File: src/rtl/pipelined_barrel_shifter.sv
`default_nettype none
`timescale 1ns/1ps
// ============================================================================
// Module      : pipelined_barrel_shifter
// Description : Stallable, pipelined barrel shifter/rotator (SLL, SRL, SRA,
//               ROL, ROR) with valid/ready handshakes on input and output.
//               Shift levels are spread over LAT register groups.
// Revision    : 1.0 - initial release
// ============================================================================
module pipelined_barrel_shifter #(
    parameter int DATA_W = 32,
    parameter int DIST_W = $clog2(DATA_W),
    parameter int LAT    = 2
) (
    input  logic              clk,
    input  logic              rst,
    input  logic              in_valid,
    output logic              in_ready,
    input  logic [2:0]        op,
    input  logic [DIST_W-1:0] dst,
    input  logic [DATA_W-1:0] id,
    output logic              out_valid,
    input  logic              out_ready,
    output logic [DATA_W-1:0] od,
    output logic              out_zero,
    output logic              out_illegal
);

    localparam logic [2:0]        c_OP_SLL = 3'b000;
    localparam logic [2:0]        c_OP_SRL = 3'b001;
    localparam logic [2:0]        c_OP_SRA = 3'b010;
    localparam logic [2:0]        c_OP_ROL = 3'b011;
    localparam logic [2:0]        c_OP_ROR = 3'b100;
    localparam logic [DATA_W-1:0] c_ONES   = {DATA_W{1'b1}};

    // One shift level of weight amt. Illegal ops fall to the default and
    // pass the data through untouched, which is what the output requires.
    function automatic logic [DATA_W-1:0] f_level(
        input logic [DATA_W-1:0] data,
        input logic [2:0]        lop,
        input logic              sign,
        input int                amt
    );
        logic [DATA_W-1:0] fill;
        fill = sign ? ~(c_ONES >> amt) : '0;
        case (lop)
            c_OP_SLL: f_level = data << amt;
            c_OP_SRL: f_level = data >> amt;
            c_OP_SRA: f_level = (data >> amt) | fill;
            c_OP_ROL: f_level = (data << amt) | (data >> (DATA_W - amt));
            c_OP_ROR: f_level = (data >> amt) | (data << (DATA_W - amt));
            default:  f_level = data;
        endcase
    endfunction

    // Per-stage registers
    logic [LAT-1:0]    r_valid;
    logic [LAT-1:0]    r_illegal;
    logic [LAT-1:0]    r_sign;
    logic [DATA_W-1:0] r_data [LAT];
    logic [2:0]        r_op   [LAT];
    logic [DIST_W-1:0] r_dst  [LAT];

    // Per-stage inputs (from the ports for stage 0, else from stage k-1)
    logic [LAT-1:0]    w_src_valid;
    logic [LAT-1:0]    w_src_illegal;
    logic [LAT-1:0]    w_src_sign;
    logic [DATA_W-1:0] w_src_data [LAT];
    logic [2:0]        w_src_op   [LAT];
    logic [DIST_W-1:0] w_src_dst  [LAT];
    logic [DATA_W-1:0] w_next_data [LAT];

    // w_ready[k] is ready into stage k; w_ready[LAT] is the downstream ready
    logic [LAT:0]      w_ready;

    // Ready chain: a stage can take a beat when empty or when it empties too
    always_comb begin
        w_ready[LAT] = out_ready;
        for (int k = LAT - 1; k >= 0; k--) begin
            w_ready[k] = !r_valid[k] || w_ready[k+1];
        end
    end

    // Stage sources and the shift levels that belong to each register group
    always_comb begin
        w_src_valid[0]   = in_valid;
        w_src_illegal[0] = (op > c_OP_ROR);
        w_src_sign[0]    = id[DATA_W-1];
        w_src_data[0]    = id;
        w_src_op[0]      = op;
        w_src_dst[0]     = dst;
        for (int k = 1; k < LAT; k++) begin
            w_src_valid[k]   = r_valid[k-1];
            w_src_illegal[k] = r_illegal[k-1];
            w_src_sign[k]    = r_sign[k-1];
            w_src_data[k]    = r_data[k-1];
            w_src_op[k]      = r_op[k-1];
            w_src_dst[k]     = r_dst[k-1];
        end
        for (int k = 0; k < LAT; k++) begin
            w_next_data[k] = w_src_data[k];
            for (int j = 0; j < DIST_W; j++) begin
                if (((j * LAT) / DIST_W) == k && w_src_dst[k][j]) begin
                    w_next_data[k] = f_level(w_next_data[k], w_src_op[k],
                                             w_src_sign[k], 1 << j);
                end
            end
        end
    end

    // Stage registers: load when ready, otherwise hold; reset flushes all
    always_ff @(posedge clk or posedge rst) begin
        if (rst) begin
            r_valid   <= '0;
            r_illegal <= '0;
            r_sign    <= '0;
            for (int k = 0; k < LAT; k++) begin
                r_data[k] <= '0;
                r_op[k]   <= '0;
                r_dst[k]  <= '0;
            end
        end else begin
            for (int k = 0; k < LAT; k++) begin
                if (w_ready[k]) begin
                    r_valid[k] <= w_src_valid[k];
                    if (w_src_valid[k]) begin
                        r_data[k]    <= w_next_data[k];
                        r_illegal[k] <= w_src_illegal[k];
                        r_sign[k]    <= w_src_sign[k];
                        r_op[k]      <= w_src_op[k];
                        r_dst[k]     <= w_src_dst[k];
                    end
                end
            end
        end
    end

    assign in_ready    = w_ready[0];
    assign out_valid   = r_valid[LAT-1];
    assign od          = r_data[LAT-1];
    assign out_zero    = r_valid[LAT-1] && (r_data[LAT-1] == '0);
    assign out_illegal = r_valid[LAT-1] && r_illegal[LAT-1];

    // Control fields of the last stage have no consumer past the outputs
    logic w_unused;
    assign w_unused = ^{r_op[LAT-1], r_dst[LAT-1], r_sign[LAT-1]};

endmodule
`default_nettype wire

File: config.mk
export PLATFORM = ihp-sg13g2
export DESIGN_NAME = pipelined_barrel_shifter
export DESIGN_NICKNAME = d
export VERILOG_FILES = /design/src/rtl/pipelined_barrel_shifter.sv
export SDC_FILE = /design/constraint.sdc
export NUM_CORES = 1
export LEC_CHECK = 0
export ABC_AREA = 1
export CAP_MARGIN = 15
export CELL_PAD_IN_SITES_DETAIL_PLACEMENT = 1
export CELL_PAD_IN_SITES_GLOBAL_PLACEMENT = 2
export CORE_ASPECT_RATIO = 1.4
export CORE_MARGIN = 17
export CORE_UTILIZATION = 39
export DETAILED_ROUTE_END_ITERATION = 7
export DONT_BUFFER_PORTS = 1
export GPL_TIMING_DRIVEN = 0
export HOLD_SLACK_MARGIN = 0.03
export PLACE_DENSITY = 0.8
export SYNTH_ARGS = -nofsm -noshare
export SYNTH_HDL_FRONTEND = slang
export SYNTH_SLANG_ARGS = --single-unit
File: constraint.sdc
create_clock -name clk -period 2.4 [get_ports clk]
set_clock_uncertainty 0.15 [all_clocks]
set_input_delay 0.12 -clock clk [delete_from_list [all_inputs] [get_ports clk]]
set_output_delay 0.12 -clock clk [all_outputs]
set_load 0.005 [all_outputs]
==> key figures <==
Floorplanning
  – Die area: 52,900 um2
  – Placeable core area: 37,300 um2
  – Top Ports: 80
  – Site Rows: 60
  – Die height: 265 um
  – Initial Util: 40.0%
  – Die width: 199 um
  – Tap Cells: 0

Global route
  – Metal4 usage: 4.70%
  – GR Util Metal3: 15.7%
  – Largest net degree at the start of global routing: 11
  – Vias in the first global route: 10,200
  – Total GRT Usage: 13.8%
  – Initial antenna violation count: 0
  – GR Util Metal2: 37.8%
  – Total grt overflow: 0
  – Busiest grt layer: Metal2
  – Global-route wire length before repair: 78,900 um

Routing
  – Pre-antenna DRT Iters: 5
  – Routed WL per cell: 36.9 um
  – Metal2 wire length: 28,300 um
  – Initial DRC Count: 1,014
  – DRT Wirelength: 55,500 um
  – Metal3 routed WL: 18,500 um
  – Post-detailed-route DRC marker count: 0
  – Via count: 10,300
  – Vias per cell: 6.83
  – Post-DRT Antenna Nets: 0
  – Metal4 wire length: 8730 um

Power
  – Max rail drop VDD: 6.87 mV
  – Pwr dens: 332 nW/um2
  – Gate power share: 33.6%
  – Sw frac: 32.5%
  – Clock power share: 25.6%
  – Sequential Power Share: 40.8%
  – P_leak: 1210 nW
  – NetSw: 1.83 mW
  – P_int: 3.79 mW

Setup path
  – CP Capture Type: flip-flop
  – Slowest CP cell: dlygate4sd3_1
  – Max incr delay on CP: 360 ps
  – CP dominant cell by count: nand3_1
  – Crit-path cells: dlygate4sd3_1 > inv_1 > nand3_1 > nand3_1 > buf_8 > buf_8 > buf_1 > buf_8 > buf_1 > nand3_1 > nand3_1 > nand3_1 > nand3_1 > nand2_1 > nand2_2
  – Worst setup SP type: input pin
  – Crit-path max FO: 8
  – Critical path class: in2reg
  – Worst Path Required: 2410 ps
  – CP arrival: 2270 ps

Logic synthesis
  – Synth warnings: 1
  – Top FF cell, synth: dfrbpq_1
  – Top cell type's share of synthesized area: 24.3%
  – Synth top area cells: dfrbpq_1, nand3_1, nand2_1
  – Synth Net Count: 1,391
  – Post-Syn Instances: 1,347
  – Sequential fraction of the synthesis area: 24.3%
  – Post-Syn Area: 14,900 um2
  – Post-synth top area cell: dfrbpq_1
  – Average cell area after synthesis: 11.1 um2
  – Yosys cell types: 28
  – Number of synthesized register bits: 74

Placed design
  – Gpl congestion: 0.478
  – Pre-CTS WS: -57.8 ps
  – Detailed placement HPWL: 47,800 um
  – Number of port buffers: 0

Timing
  – RSZ-0062 raised after global routing: false
  – Maximum operating frequency: 442 MHz
  – Setup ws final: 140 ps
  – # setup viols final: 0
  – Worst hold slack: 41.3 ps
  – Setup TNS Final: 0 ps
  – Final period utilization: 94.2%
  – Worst Tran Pin Value: 462 ps
  – Max Slew Vio Count: 0
  – Fin crit period: 2260 ps
  – Relative slew slack: 81.6%
  – Max-fanout violation count: 0
  – Final hold violations: 0

Clocking
  – CTS Buf Count: 25
  – Clk Tree Root Cell: buf_8
  – CTS H-tree lvls: 4
  – CTS max path bufs: 3
  – CTS tree: built
  – Later-pin clock latency in the skew report: 280 ps
  – CTS Sinks: 74
  – CTS clk-pin slew, worst paths: 20 ps

Worst hold path
  – Worst hold path type: in2reg

Status
  – Status: finished, final reports clean

Layout
  – Share of layout cells above drive strength 1: 14.4%
  – Synthesis-to-finish area growth: 13.5%
  – Nets@finish: 1,546
  – Antenna fix cells: 0

Flow run
  – MaxCap Viol Count: 0
-- critical path: cells and delay by family --
kind | cells | cell delay, ps
buffers and inverters | 7 | 1240
AND/OR/NAND/NOR | 8 | 900
-- cell usage after synthesis, types with 14 or more instances --
| master | n |
|---|---|
| nor2_2 | 27 |
| a21o_1 | 32 |
| nand3_1 | 225 |
| buf_2 | 20 |
| buf_1 | 92 |
| a21oi_1 | 163 |
| nor2_1 | 78 |
| o21ai_1 | 82 |
| nand2_2 | 109 |
| inv_1 | 95 |
| a22oi_1 | 14 |
| dfrbpq_1 | 74 |
| nand2_1 | 266 |
-- metal layers --
layer | vias to the layer above | share of wire [%]
Metal2 | 4902 | 51
Metal3 | 555 | 33
Metal5 | - | 0.050
Metal1 | 4820 | -
Metal4 | 8 | 16
-- flip-flops by register name (all words and copies together), names as in the netlist --
signal and count:
r_valid 2, r_illegal 2, r_op 3, r_data 32, r_sign 1, od 32
r_dst 2
-- power groups by stage --
stage                     clock (mW)  combinational [mW]  sequential, mW
after global routing            1.50                2.09            2.32
after detailed placement           0                1.83            2.30
after CTS                       1.44                1.88            2.30
after global placement             0                1.68            2.30
final                           1.44                1.89            2.29
after floorplan                    0                1.25            2.23
-- area by class of cell --
cell class	instances	area, um2
multi-input cells	1036	9260
fillers	2922	20400
clock buffers	25	764
inverters	100	557
repair buffers	128	1210
flip-flops and latches	74	3630
clock inverters	6	32.7
plain buffers	137	1480
-- logic make-up after synthesis --
kind of cell	count (synthesis)	share of synthesized area (%)
AO/OA/AOI/OAI	304	19.9
XOR/XNOR	1	0.0973
AND/OR/NAND/NOR	731	42.1
buffers and inverters	237	13.6
flip-flops	74	24.3
-- through the flow --
stage,cell area [um2],utilization [%],std cells,total power [mW]
finish,16900,45.3,1506,5.62
CTS,16900,45.3,1504,5.62
floorplan,14900,-,1347,3.48
global placement,14900,40.0,1347,3.98
global route,16900,45.3,1506,5.91
detailed placement,15600,41.8,1442,4.13
-- path summary, 6_finish.rpt --
kind / startpoint / end / slack, ps / cells after the start
min in group asynchronous: rst / od[8] / 210 / 3
worst min-delay path: id[10] / r_data[42] / 40 / 6
max in group asynchronous: rst / r_data[59] / 1300 / 5
worst min register to register: r_sign[0] / r_sign[0] / 140 / 2
worst max-delay path: op[0] / r_data[45] / 140 / 15
worst max register to register: r_op[5] / od[27] / 390 / 12
-- placed cells by master, fill, tap and decap left out --
master           n
a21o_1          32
a21oi_1        163
a21oi_2          3
a221oi_1        10
a22oi_1         14
and2_1           5
buf_1          187
buf_16          14
buf_2           22
buf_4           10
buf_8           26
dfrbpq_1        74
dlygate4sd3_1   31
inv_1          101
inv_2            4
inv_4            1
nand2_1        266
nand2_2        109
nand2b_1         3
nand3_1        225
nand4_1          4
nor2_1          78
nor2_2          27
nor2b_1          3
nor3_1           6
nor3_2           1
nor4_1           4
o21ai_1         82
xnor2_1          1
-- what timing repair did --
action,CTS,global route
gates resized for setup,0,2
endpoints found under the setup margin,0,6
setup buffers,0,0
hold buffers,31,0
endpoints found under the hold margin,32,0
Note: power is estimated with default switching activity, not from simulation.
